===== src/rtl/time_keep_ctrl_pkg.sv =====
// Shared definitions for the time-keeping datapath: set-mode states and field limits.
// State encoding doubles as the set_field display-blink select.
package time_keep_ctrl_pkg;

    typedef enum logic [1:0] {
        RUN   = 2'b00,
        SET_H = 2'b01,
        SET_M = 2'b10,
        SET_S = 2'b11
    } state_e;

    localparam logic [7:0] SEC_MAX  = 8'd59;
    localparam logic [7:0] MIN_MAX  = 8'd59;
    localparam logic [7:0] HOUR_MAX = 8'd23;

    // Increment with wrap to zero once the field limit is reached.
    function automatic logic [7:0] wrap_inc(input logic [7:0] val, input logic [7:0] lim);
        return (val >= lim) ? 8'd0 : val + 8'd1;
    endfunction

endpackage


===== src/rtl/time_keep_ctrl_if.sv =====
// Button-pulse inputs and time/strobe outputs of the time-keeping sequencer.
// master = button front-end / observer side, slave = time_keep_ctrl.
interface time_keep_ctrl_if;
    logic       mode_p;
    logic       inc_p;
    logic [7:0] second;
    logic [7:0] minute;
    logic [7:0] hour;
    logic       m_bit;
    logic       h_bit;
    logic [1:0] set_field;

    modport master (
        output mode_p, inc_p,
        input  second, minute, hour, m_bit, h_bit, set_field
    );

    modport slave (
        input  mode_p, inc_p,
        output second, minute, hour, m_bit, h_bit, set_field
    );
endinterface


===== src/rtl/time_keep_ctrl_prescaler.sv =====
// 1 s tick generator: counts 0..TICK_DIV-1 while enabled, held at zero otherwise.
// Shared with the alarm block.
module tick_prescaler #(
    parameter int TICK_DIV = 50_000_000,
    parameter int TICK_W   = 26
) (
    input  logic clk,
    input  logic rst_n,
    input  logic en,
    output logic tick
);

    localparam logic [TICK_W-1:0] TERM = TICK_W'(TICK_DIV - 1);

    logic [TICK_W-1:0] cnt_q;
    logic [TICK_W-1:0] cnt_d;

    assign tick = en && (cnt_q == TERM);

    // Disabling clears the count so a re-enabled period is always a full TICK_DIV cycles.
    always_comb begin
        cnt_d = cnt_q + 1'b1;
        if (!en || tick) begin
            cnt_d = '0;
        end
    end

    always_ff @(posedge clk or negedge rst_n) begin
        if (!rst_n) begin
            cnt_q <= '0;
        end else begin
            cnt_q <= cnt_d;
        end
    end

endmodule


===== src/rtl/time_keep_ctrl.sv =====
// Time sequencer: second/minute/hour counters, registered carry strobes and the
// RUN -> SET_H -> SET_M -> SET_S set-mode FSM.
module time_keep_ctrl
    import time_keep_ctrl_pkg::*;
#(
    parameter int TICK_DIV = 50_000_000,
    parameter int TICK_W   = 26
) (
    input  logic            clk,
    input  logic            rst_n,
    time_keep_ctrl_if.slave tk
);

    state_e     state_q;
    logic [7:0] sec_q;
    logic [7:0] min_q;
    logic [7:0] hour_q;
    logic       m_bit_q;
    logic       h_bit_q;
    logic       tick;
    logic       run_en;

    assign run_en = (state_q == RUN);

    tick_prescaler #(
        .TICK_DIV (TICK_DIV),
        .TICK_W   (TICK_W)
    ) u_prescaler (
        .clk   (clk),
        .rst_n (rst_n),
        .en    (run_en),
        .tick  (tick)
    );

    // Strobes are set on the same edge the wrapped field lands, so they line up with second==0.
    always_ff @(posedge clk or negedge rst_n) begin
        if (!rst_n) begin
            state_q <= RUN;
            sec_q   <= '0;
            min_q   <= '0;
            hour_q  <= '0;
            m_bit_q <= 1'b0;
            h_bit_q <= 1'b0;
        end else begin
            m_bit_q <= 1'b0;
            h_bit_q <= 1'b0;
            unique case (state_q)
                RUN: begin
                    if (tick) begin
                        if (sec_q >= SEC_MAX) begin
                            sec_q   <= '0;
                            min_q   <= wrap_inc(min_q, MIN_MAX);
                            m_bit_q <= 1'b1;
                            if (min_q >= MIN_MAX) begin
                                hour_q  <= wrap_inc(hour_q, HOUR_MAX);
                                h_bit_q <= 1'b1;
                            end
                        end else begin
                            sec_q <= sec_q + 8'd1;
                        end
                    end
                    if (tk.mode_p) begin
                        state_q <= SET_H;
                    end
                end
                SET_H: begin
                    if (tk.mode_p) begin
                        state_q <= SET_M;
                    end else if (tk.inc_p) begin
                        hour_q <= wrap_inc(hour_q, HOUR_MAX);
                    end
                end
                SET_M: begin
                    if (tk.mode_p) begin
                        state_q <= SET_S;
                    end else if (tk.inc_p) begin
                        min_q <= wrap_inc(min_q, MIN_MAX);
                    end
                end
                SET_S: begin
                    if (tk.mode_p) begin
                        state_q <= RUN;
                    end else if (tk.inc_p) begin
                        sec_q <= wrap_inc(sec_q, SEC_MAX);
                    end
                end
                default: state_q <= RUN;
            endcase
        end
    end

    assign tk.second    = sec_q;
    assign tk.minute    = min_q;
    assign tk.hour      = hour_q;
    assign tk.m_bit     = m_bit_q;
    assign tk.h_bit     = h_bit_q;
    assign tk.set_field = state_q;

endmodule


===== src/flat_wrapper.sv =====
// flat-port wrapper written by rule: the top's interface ports become plain ports
module time_keep_ctrl_flat import time_keep_ctrl_pkg::*;
#(
    parameter int TICK_DIV = 50_000_000,
    parameter int TICK_W   = 26
)
  (clk, rst_n, tk_mode_p, tk_inc_p, tk_second, tk_minute, tk_hour, tk_m_bit, tk_h_bit, tk_set_field);
  time_keep_ctrl_if tk_i ();
  input  logic clk;
  input  logic rst_n;
  input wire logic [$bits(tk_i.mode_p)-1:0] tk_mode_p;
  input wire logic [$bits(tk_i.inc_p)-1:0] tk_inc_p;
  output wire logic [$bits(tk_i.second)-1:0] tk_second;
  output wire logic [$bits(tk_i.minute)-1:0] tk_minute;
  output wire logic [$bits(tk_i.hour)-1:0] tk_hour;
  output wire logic [$bits(tk_i.m_bit)-1:0] tk_m_bit;
  output wire logic [$bits(tk_i.h_bit)-1:0] tk_h_bit;
  output wire logic [$bits(tk_i.set_field)-1:0] tk_set_field;
  assign tk_i.mode_p = tk_mode_p;
  assign tk_i.inc_p = tk_inc_p;
  assign tk_second = tk_i.second;
  assign tk_minute = tk_i.minute;
  assign tk_hour = tk_i.hour;
  assign tk_m_bit = tk_i.m_bit;
  assign tk_h_bit = tk_i.h_bit;
  assign tk_set_field = tk_i.set_field;
  time_keep_ctrl #(.TICK_DIV(TICK_DIV), .TICK_W(TICK_W)) u_core (.clk(clk), .rst_n(rst_n), .tk(tk_i));
endmodule

===== config.mk =====
export PLATFORM = asap7
export DESIGN_NAME = time_keep_ctrl_flat
export DESIGN_NICKNAME = d
export VERILOG_FILES = /design/src/rtl/time_keep_ctrl_pkg.sv /design/src/rtl/time_keep_ctrl_if.sv /design/src/rtl/time_keep_ctrl_prescaler.sv /design/src/rtl/time_keep_ctrl.sv /design/src/flat_wrapper.sv
export SDC_FILE = /design/constraint.sdc
export NUM_CORES = 1
export LEC_CHECK = 0
export ABC_AREA = 1
export BUFFER_PORTS_ARGS = -buffer_cell BUFx2_ASAP7_75t_R
export CORE_UTILIZATION = 54
export CORNER = TC
export CTS_CLUSTER_DIAMETER = 20
export DETAILED_ROUTE_END_ITERATION = 16
export PLACE_DENSITY = 0.84
export SLEW_MARGIN = 5
export SYNTH_ARGS = -nofsm -noshare
export SYNTH_HDL_FRONTEND = slang
export SYNTH_SLANG_ARGS = --single-unit

===== constraint.sdc =====
# times in ps, capacitances in fF
create_clock -name clk -period 265 [get_ports clk]
set_input_delay 13.25 -clock clk [delete_from_list [all_inputs] [get_ports clk]]
set_output_delay 13.25 -clock clk [all_outputs]
set_load 5 [all_outputs]

==> flow_metrics.tcl, run 1 <==
set metrics [dict create \
    critPathArrivalTime_ps 309 \
    netlist_instances 352 \
    clockBufferDepth 2 \
    cp_slowest_stage_delay_ps 79 \
    ys_seq_area_share_pct 38.13 \
    finalHoldViolCount 0 \
    pre_cts_ws_ps -1.882 \
    holdPathEnd "u_core.tk.minute[1]$_DFFE_PN0P_" \
    p_leak_uw 0.04755 \
    rows 34 \
    clk_pin_slew_worst_paths_ps 47 \
    ys.flop_type "DFFASRHQNx1" \
    layout.cells.non_filler 555 \
    htree_levels 2 \
    endpoint_kind "flip-flop" \
    slew-limit-headroom_pct 33.75 \
    yosysMostFrequentCell "DFFASRHQNx1" \
    insertedDiodeCount 0 \
    whs_path_depth 5 \
    wl_microns 857 \
    crit_type "flip-flop to flip-flop" \
    hpwl_microns 656.2 \
    cpMostUsedCell "NOR2x1" \
    synth_seq_cells 47 \
    drtIter0Drc 100 \
    grt_pass1_wl_mm 1.393 \
    wl_m4_microns 84 \
    dieWidth_microns 11.30 \
    dr.pass1.iters 4 \
    wirelength_m2_microns 294 \
    timing.fmax_mhz 3709 \
    yosys.area.top_type "DFFASRHQNx1" \
    report.final.slew_viol_count 0 \
    clock_sinks 47 \
    syn_area_per_cell_sq_um 0.1328 \
    hp-class "input port to flip-flop" \
    cp_data_required_time_ps 304 \
    area_growth_pct 25.52 \
    start_util_pct 55.13 \
    cts_tree "built" \
    violations "setup timing" \
    design.core.area_sq_um 84.77 \
    dieArea_sq_um 127.7 \
    cp_cell_sequence "BUFx3 -> NOR2x1 -> AND3x1 -> AND2x2 -> NAND2x1 -> NOR2x1 -> OAI21x1 -> AOI21x1" \
    cts_root_buf "BUFx2" \
    layout_worst_path_cycle_share_pct 101.7 \
    ys_types 33 \
    num_vias 3338 \
    fin_ws_ps -4.610 \
    final_layout_size_suffix_gt1_share_pct 40.25 \
    yosys-top-cells-area "DFFASRHQNx1, NOR2x1, NAND2x1" \
    path_max_fanout 3 \
    cts_buffers 5 \
    synth_commonest_cells "DFFASRHQNx1, NOR2x1, NAND2x1, INVx1, AND3x1" \
    min-delay-start "tk_inc_p" \
    drv_cap 0 \
    worst_slew_pin_slew_ps 212.0 \
    critPathLaunchType "flip-flop" \
    synth_area_sq_um 46.73 \
    grt_use_total_pct 8.365 \
    die_h_microns 11.30 \
    worstReg2RegStart "u_core.u_prescaler.cnt_q[13]$_DFF_PN0_" \
    io_pins 32 \
    grt.overflow.total 0 \
    wl_per_cell_microns 1.544 \
    p_per_area_nw_per_um2 14150 \
    clock_skew_ps 7.802 \
    grt_pass1_vias 3236 \
    viasPerCell 6.014 \
    drc 0 \
    fillerInstances 420 \
    grt_max_degree 48 \
    rr_worst_depth 8 \
    r2r_slack_ps -5 \
    setup_viol 6 \
    slowest_stage "DFFASRHQNx1" \
    gp_congestion 0.5601 \
    r2r_end "u_core.u_prescaler.cnt_q[23]$_DFF_PN0_" \
    fin_nets 490 \
    status "finished, violations left" \
    period_needed_ps 269.6 \
    async_flop_share_pct 100.0 \
    io_buffers 24 \
    rsz0062_at_grt "yes" \
    synth_top_area_share_pct 38.13 \
    ant_nets 0 \
    yosysWarnings 1 \
    placedCellCount 528 \
    ir_drop_mv 6.608 \
    clk_latency_ps 59 \
    routed-wl-m3_microns 459 \
]
==> registers in the layout (all words and copies together), names as in the netlist <==
name                      flops
u_core.tk.minute              6
u_core.tk.set_field           2
u_core.tk.hour                5
u_core.tk.m_bit               1
u_core.tk.h_bit               1
u_core.tk.second              6
u_core.u_prescaler.cnt_q     26
==> layer usage <==
layer	GRT usage [%]	up-vias	share of wire, %
M3	18.51	178	54
M2	18.11	1828	34
M5	2.011	0	2.1
M7	0	-	0
M4	1.905	22	9.8
M6	0	0	0
M1	-	1310	-
==> worst max-delay path: cells and delay by family (launching register included) <==
kind	cells	cell delay (ps)
buffers and inverters	1	28
flip-flops	1	79
AO/OA/AOI/OAI	2	29
AND/OR/NAND/NOR	5	112
==> kinds of logic (layout without fill, tap and decap cells) <==
kind of cell / count (synthesis) / count (layout) / share of synthesized area, %
other: 2 / 54 / 0.1872
xor gates and xnor gates: 8 / 8 / 2.746
AOI/OAI and AO/OA: 58 / 59 / 13.17
buffers and inverters: 68 / 150 / 8.549
and+or+nand+nor: 169 / 169 / 37.22
DFF: 47 / 47 / 38.13
==> placed cells by master, fill, tap and decap left out, types with 2 or more instances in the layout <==
| cell | n |
|---|---|
| DFFASRHQNx1 | 47 |
| AND2x2 | 15 |
| AO21x1 | 16 |
| NOR2x1 | 42 |
| OR3x1 | 5 |
| TIEHIx1 | 47 |
| INVx2 | 22 |
| OA21x2 | 6 |
| NOR2x2 | 10 |
| INVx4 | 5 |
| AND3x1 | 26 |
| AND3x4 | 3 |
| XOR2x2 | 7 |
| NAND2x1 | 32 |
| NAND2x2 | 21 |
| BUFx6f | 4 |
| BUFx3 | 53 |
| OAI21x1 | 17 |
| AND2x4 | 2 |
| AOI21x1 | 13 |
| TIELOx1 | 7 |
| INVx1 | 29 |
| AO21x2 | 6 |
| AND3x2 | 2 |
| INVx3 | 2 |
| BUFx2 | 34 |
| NAND3x1 | 8 |
==> report_power, final <==
group          switching, uW  internal, uW
sequential              38.2           195
combinational            285           201
clock                   71.4          38.9
==> final cells by class <==
class,instances,area [sq um],share of cell area [%]
Tie cell,54,2.362,4.027
Tap cell,68,1.983,3.381
Inverter,56,2.960,5.046
Sequential cell,47,17.82,30.38
Clock inverter,2,0.1750,0.2983
Multi-Input combinational cell,236,25.46,43.40
Clock buffer,6,0.5686,0.9694
Timing Repair Buffer,86,7.334,12.50
==> metrics by stage <==
stage          hold slack (ps)  setup TNS [ps]  util [%]  area, sq um  total power [uW]
2_1_floorplan           -7.913          -24.43         -        49.09             605.5
6_report                 4.745          -8.840     69.20        58.66             830.1
3_3_place_gp             48.49               0     65.69        55.68             691.4
4_1_cts                 0.2350          -1.410     67.72        57.40             822.7
5_1_grt                  3.753          -188.8     69.20        58.66             861.0
3_5_place_dp             48.33          -7.175     65.69        55.68             699.2
==> timing repair <==
| item | in CTS | in global routing |
|---|---|---|
| setup buffers | 7 | 6 |
| setup endpoints to repair | 21 | 40 |
| hold endpoints to repair | 49 | 1 |
| pin swaps | 2 | 10 |
| resized for setup | 2 | 9 |
| cloned | 0 | 2 |
| hold buffers | 3 | 1 |
==> worst max path at each step <==
stage,startpoint,endpoint,slack [ps],cells past startpoint
6_report,u_core.u_prescaler.cnt_q[13]$_DFF_PN0_,u_core.u_prescaler.cnt_q[23]$_DFF_PN0_,-5,8
5_1_grt,u_core.u_prescaler.cnt_q[18]$_DFF_PN0_,u_core.u_prescaler.cnt_q[23]$_DFF_PN0_,-13,9
4_1_cts,u_core.u_prescaler.cnt_q[18]$_DFF_PN0_,u_core.u_prescaler.cnt_q[24]$_DFF_PN0_,-1,9
3_5_place_dp,u_core.u_prescaler.cnt_q[6]$_DFF_PN0_,u_core.u_prescaler.cnt_q[22]$_DFF_PN0_,-2,8
3_3_place_gp,u_core.u_prescaler.cnt_q[3]$_DFF_PN0_,u_core.tk.hour[4]$_DFFE_PN0P_,2,8
2_1_floorplan,u_core.u_prescaler.cnt_q[7]$_DFF_PN0_,u_core.tk.hour[0]$_DFFE_PN0P_,-5,10
Power figures use the tool's default switching activity.
==> run 2, diff against run 1 <==
GPL_TIMING_DRIVEN = 0   (was not set)
SLEW_MARGIN = not set   (was 5)
==> run 2 against run 1 <==
  * The flow still finishes with violations (setup timing)
  * Critical path type unchanged
  * Die area is the same
  * Largest power group unchanged
  * Global-route usage is essentially flat
  * Fmax shrank 4.8%
  * Largest cell class unchanged
  * Sequential power grew 5%
  * Sequential share of layout area shrank 0.31 points
  * Highest routed layer unchanged
  * Sequential cell count is the same
  * Power grew 8.6%
==> flow_metrics.tcl, run 2 (synthesis gave the netlist of run 1 again) <==
set metrics [dict create \
    status "finished, violations left" \
    violations "setup timing" \
    critPathArrivalTime_ps 323 \
    grt_max_degree 48 \
    final_cell_mix "DFFASRHQNx1, TIEHIx1, BUFx2, NOR2x1, BUFx3" \
    insertedDiodeCount 0 \
    viasPerCell 6.042 \
    slowest_stage "DFFASRHQNx1" \
    clk_latency_ps 59 \
    grt.overflow.total 0 \
    dieArea_sq_um 127.7 \
    grt_use_total_pct 8.383 \
    rsz0062_at_grt "yes" \
    report.final.slew_viol_count 0 \
    drv_cap 0 \
    largest_reg_flops 26 \
    worst_slew_pin_slew_ps 215.3 \
    setup_viol 38 \
    path_max_fanout 6 \
    placedCellCount 496 \
    fillerInstances 392 \
    fin_nets 488 \
    wl_microns 903 \
    p_leak_uw 0.04766 \
    io_pins 32 \
    ant_nets 0 \
    design.core.area_sq_um 84.77 \
    grt_pass1_vias 3052 \
    endpoint_kind "flip-flop" \
    start_util_pct 55.13 \
    cp_cell_sequence "INVx2 -> AND3x4 -> NAND3x1 -> OAI21x1 -> NAND2x2 -> OAI21x1 -> NAND2x2" \
    rr_worst_depth 7 \
    ir_drop_mv 6.066 \
    timing.fmax_mhz 3531 \
    dieWidth_microns 11.30 \
    drc 0 \
    pre_cts_ws_ps -24.64 \
    dr.pass1.iters 6 \
    clock_skew_ps 7.754 \
    area_growth_pct 26.80 \
    clockBufferDepth 2 \
    cts_root_buf "BUFx2" \
    rows 34 \
    hpwl_microns 604.7 \
    clock_sinks 47 \
    die_h_microns 11.30 \
    fin_ws_ps -18.20 \
    fin_total_pwr_uw 901.5 \
    num_vias 3341 \
    largest-register "u_core.u_prescaler.cnt_q" \
    wl_per_cell_microns 1.633 \
    clk_pin_slew_worst_paths_ps 43 \
    cts_tree "built" \
    critPathLaunchType "flip-flop" \
    place_area_sq_um 52.82 \
    gp_congestion 0.5302 \
    hp-class "input port to async pin" \
    drtIter0Drc 64 \
    grt_pass1_wl_mm 1.382 \
    utilization_pct 69.90 \
    cp_data_required_time_ps 305 \
    stdcell_area_sq_um 59.25 \
    period_needed_ps 283.2 \
    layout.cells.non_filler 553 \
    slew-limit-headroom_pct 32.72 \
    crit_type "flip-flop to flip-flop" \
    cp_slowest_stage_delay_ps 90 \
    cts_buffers 5 \
    htree_levels 2 \
    p_per_area_nw_per_um2 15210 \
    io_buffers 24 \
    finalHoldViolCount 0 \
    layout_worst_path_cycle_share_pct 106.9 \
    final_layout_size_suffix_gt1_share_pct 41.24 \
]
## run 2: cell types whose count changed in the layout (fill, tap and decap cells not counted), sizes merged
cell / before / now
AO21: 22 / 21
INV: 58 / 56
BUF: 92 / 93
## run 2: worst max-delay path: cells and delay by family, from the launching register on
| kind | cells | cell delay [ps] |
|---|---|---|
| compound gates | 2 | 56 |
| buf+inv | 1 | 19 |
| simple gates | 4 | 97 |
| flops | 1 | 90 |
## run 2: routing by layer
metal  track usage, %  share of wire [%]  wire length (microns)
M2              18.42                 34                    304
M3              17.97                 54                    491
M4              2.615                9.5                     86
M5              1.776                2.2                     20
M6                  0                  0                      0
M7                  0                  0                      0
## run 2: final timing paths
path                                                        start                                      to  slack [ps]
setup / recovery                  u_core.tk.second[3]$_DFFE_PN0P_           u_core.tk.hour[4]$_DFFE_PN0P_         -18
hold / removal                                              rst_n         u_core.tk.second[2]$_DFFE_PN0P_           1
setup reg to reg                  u_core.tk.second[3]$_DFFE_PN0P_           u_core.tk.hour[4]$_DFFE_PN0P_         -18
hold reg to reg            u_core.u_prescaler.cnt_q[22]$_DFF_PN0_  u_core.u_prescaler.cnt_q[22]$_DFF_PN0_          61
max in group asynchronous                                   rst_n   u_core.u_prescaler.cnt_q[5]$_DFF_PN0_         213
min in group clk                                         tk_inc_p         u_core.tk.minute[1]$_DFFE_PN0P_           9
## run 2: report_power, final
part	switching, uW	total [uW]	leakage [uW]	internal, uW
logic	289	523	0.0393	234
registers	49.1	244	0.00706	195
clock network	67.7	134	0.00126	66.5
## run 2: area by class of cell
class,count,area [sq um],share of cell area (%)
Timing Repair Buffer,73,6.357,10.73
Clock buffer,8,0.9769,1.649
Sequential cell,47,17.82,30.07
Multi-Input combinational cell,235,25.65,43.28
Tie cell,54,2.362,3.986
Tap cell,68,1.983,3.346
Inverter,56,2.945,4.970
Buffer,12,1.166,1.969
## run 2: stage by stage
step                hold slack (ps)  setup TNS, ps
floorplan                    -7.913         -24.43
global placement              47.93         -373.3
CTS                           7.512         -250.1
finish                        1.010         -360.1
detailed placement            48.92         -435.3
global route                  6.887         -730.8
## run 2: timing repair
item	CTS	global route
hold endpoints to repair	49	0
pin swaps	21	15
setup endpoints to repair	35	42
setup buffers	23	19
hold buffers	4	0
cloned	3	0
gates resized for setup	13	10
==> run 3, diff against run 2 <==
SETUP_SLACK_MARGIN = 2.0   (was not set)
==> run 3 against run 2 <==
  * The run still ends with setup timing unresolved
  * Count of clock-buffer cells in the layout decreased by 1
  * Power decreased by 0.23%
  * Combinational power increased by 4.8%
  * Register-to-register slack about the same
  * Final area increased by 3.5%
  * Non-clock buffer count increased by 19
  * Clock skew decreased by 0.48 ps
  * Fmax decreased by 0.28%
  * Critical path depth increased by 3
  * Utilization increased by 2.4 points
  * Sequential share of layout area decreased by 1.0 points
  * Largest cell class unchanged
  * Largest power group unchanged
==> flow_metrics.tcl, run 3 (synthesis gave the netlist of run 1 again) <==
set metrics [dict create \
    status "finished, violations left" \
    violations "setup timing" \
    area_growth_pct 31.23 \
    start_util_pct 55.13 \
    finalHoldViolCount 0 \
    r2r_end "u_core.u_prescaler.cnt_q[24]$_DFF_PN0_" \
    p_per_area_nw_per_um2 14670 \
    gp_congestion 0.5317 \
    routed-wl-m3_microns 520 \
    slew-limit-headroom_pct 32.34 \
    dieWidth_microns 11.30 \
    viasPerCell 6.035 \
    final_cell_mix "BUFx3, DFFASRHQNx1, TIEHIx1, BUFx2, NOR2x1" \
    clockBufferDepth 2 \
    drv_cap 0 \
    setup.worst_path.end "u_core.u_prescaler.cnt_q[24]$_DFF_PN0_" \
    wl_microns 935 \
    fin_nets 507 \
    grt_max_degree 48 \
    ant_nets 0 \
    dr.pass1.iters 3 \
    report.final.slew_viol_count 0 \
    die_h_microns 11.30 \
    wirelength_m2_microns 306 \
    fin_ws_ps -19.01 \
    cts_tree "built" \
    htree_levels 2 \
    cp_data_required_time_ps 305 \
    path_max_fanout 5 \
    worst_slew_pin_slew_ps 216.5 \
    p_leak_uw 0.05193 \
    drtIter0Drc 98 \
    insertedDiodeCount 0 \
    rr_worst_depth 10 \
    clk_pin_slew_worst_paths_ps 46 \
    dieArea_sq_um 127.7 \
    final_common_cell "BUFx3" \
    clock_sinks 47 \
    hpwl_microns 595.6 \
    endpoint_kind "flip-flop" \
    timing.fmax_mhz 3521 \
    crit_type "flip-flop to flip-flop" \
    multi_input_area_sq_um 26.05 \
    grt_use_total_pct 8.419 \
    wl_per_cell_microns 1.635 \
    grt_pass1_wl_mm 1.397 \
    final_layout_size_suffix_gt1_share_pct 44.84 \
    io_pins 32 \
    design.core.area_sq_um 84.77 \
    path_delay_family "flip-flops" \
    layout.cells.non_filler 572 \
    layout_worst_path_cycle_share_pct 107.2 \
    rows 34 \
    period_needed_ps 284.0 \
    drc 0 \
    clk_latency_ps 58 \
    ir_drop_mv 6.345 \
    rsz0062_at_grt "yes" \
    critical_path_buf_inv_count 3 \
    hp-class "input port to async pin" \
    fillerInstances 348 \
    grt.overflow.total 0 \
    cp_cell_sequence "INVx2 -> NOR2x1 -> NAND2x1 -> NOR2x1 -> NAND2x2 -> OAI21x1 -> BUFx6f -> BUFx6f -> AO21x1 -> AOI21x1" \
    worstReg2RegStart "u_core.u_prescaler.cnt_q[11]$_DFF_PN0_" \
    setup_viol 28 \
    critPathLaunchType "flip-flop" \
    critPathLaunch "u_core.u_prescaler.cnt_q[11]$_DFF_PN0_" \
    cp_num_cells 10 \
    largest-register "u_core.u_prescaler.cnt_q" \
    slowest_stage "DFFASRHQNx1" \
    largest_reg_flops 26 \
    seq_area_sq_um 17.82 \
    io_buffers 24 \
    critPathArrivalTime_ps 324 \
    num_vias 3452 \
    wl_m4_microns 91 \
    cp_slowest_stage_delay_ps 77 \
    clock_skew_ps 7.278 \
    placedCellCount 496 \
    grt_pass1_vias 3216 \
    utilization_pct 72.34 \
    cts_root_buf "BUFx2" \
    cts_buffers 5 \
    r2r_slack_ps -19 \
]
-- run 3: routing by layer --
layer / global-route usage (%) / share of wire, %
M2: 18.35 / 33
M3: 18.73 / 56
M4: 1.873 / 9.7
M5: 1.810 / 1.8
M6: 0 / 0
M7: 0 / 0
-- run 3: worst reg2reg max path, stage delays in order (launching register included) --
cell and delay [ps]:
DFFASRHQNx1 77, INVx2 17, NOR2x1 14, NAND2x1 17, NOR2x1 18, NAND2x2 16
OAI21x1 20, BUFx6f 27, BUFx6f 21, AO21x1 25, AOI21x1 13
-- run 3: worst min path at each step --
| stage | startpoint | cells after the start | endpoint | slack (ps) |
|---|---|---|---|---|
| global route | tk_inc_p | 5 | u_core.tk.minute[1]$_DFFE_PN0P_ | 4 |
| CTS | tk_mode_p | 4 | u_core.tk.set_field[1]$_DFFE_PN0P_ | 0.7 |
| global placement | tk_mode_p | 2 | u_core.tk.set_field[0]$_DFFE_PN0P_ | 48 |
| finish | rst_n | 2 | u_core.tk.second[2]$_DFFE_PN0P_ | 0.6 |
| floorplan | rst_n | 0 | u_core.tk.h_bit$_DFF_PN0_ | -8 |
| detailed placement | tk_mode_p | 2 | u_core.tk.set_field[0]$_DFFE_PN0P_ | 48 |
-- run 3: repair_timing --
| item | 4_1_cts | 5_1_grt |
|---|---|---|
| cloned | 1 | 1 |
| pin swaps | 20 | 16 |
| resized for setup | 11 | 25 |
| setup endpoints to repair | 36 | 39 |
| endpoints found under the hold margin | 49 | 1 |
| setup buffers | 43 | 19 |
| hold buffers | 3 | 1 |
-- run 3: final cells by class --
type	instances	share of cell area, %
sequential	47	29.05
buffer	12	1.902
clock inverter	1	0.1189
tap	68	3.233
clock buffer	7	1.213
inverter	56	4.850
timing repair buffer	92	13.29
tie	54	3.852
multi-input combinational	235	42.49
-- run 3: report_power, final --
part	total, uW	internal, uW	switching [uW]
Clock	118	49.3	68.9
Sequential	233	195	38.1
Combinational	548	246	302
-- run 3: through the flow --
step / power, uW / setup TNS [ps] / setup slack (ps) / area, sq um / hold WS, ps
6_report: 899.4 / -200.2 / -19.01 / 61.32 / 0.5957
5_1_grt: 927.1 / -427.3 / -25.67 / 61.32 / 4.278
4_1_cts: 862.6 / -74.96 / -11.92 / 58.32 / 0.6964
3_5_place_dp: 678.6 / -442.8 / -26.23 / 52.85 / 48.17
3_3_place_gp: 672.0 / -355.0 / -21.57 / 52.85 / 47.93
2_1_floorplan: 606.0 / -24.43 / -5.307 / 49.12 / -7.913
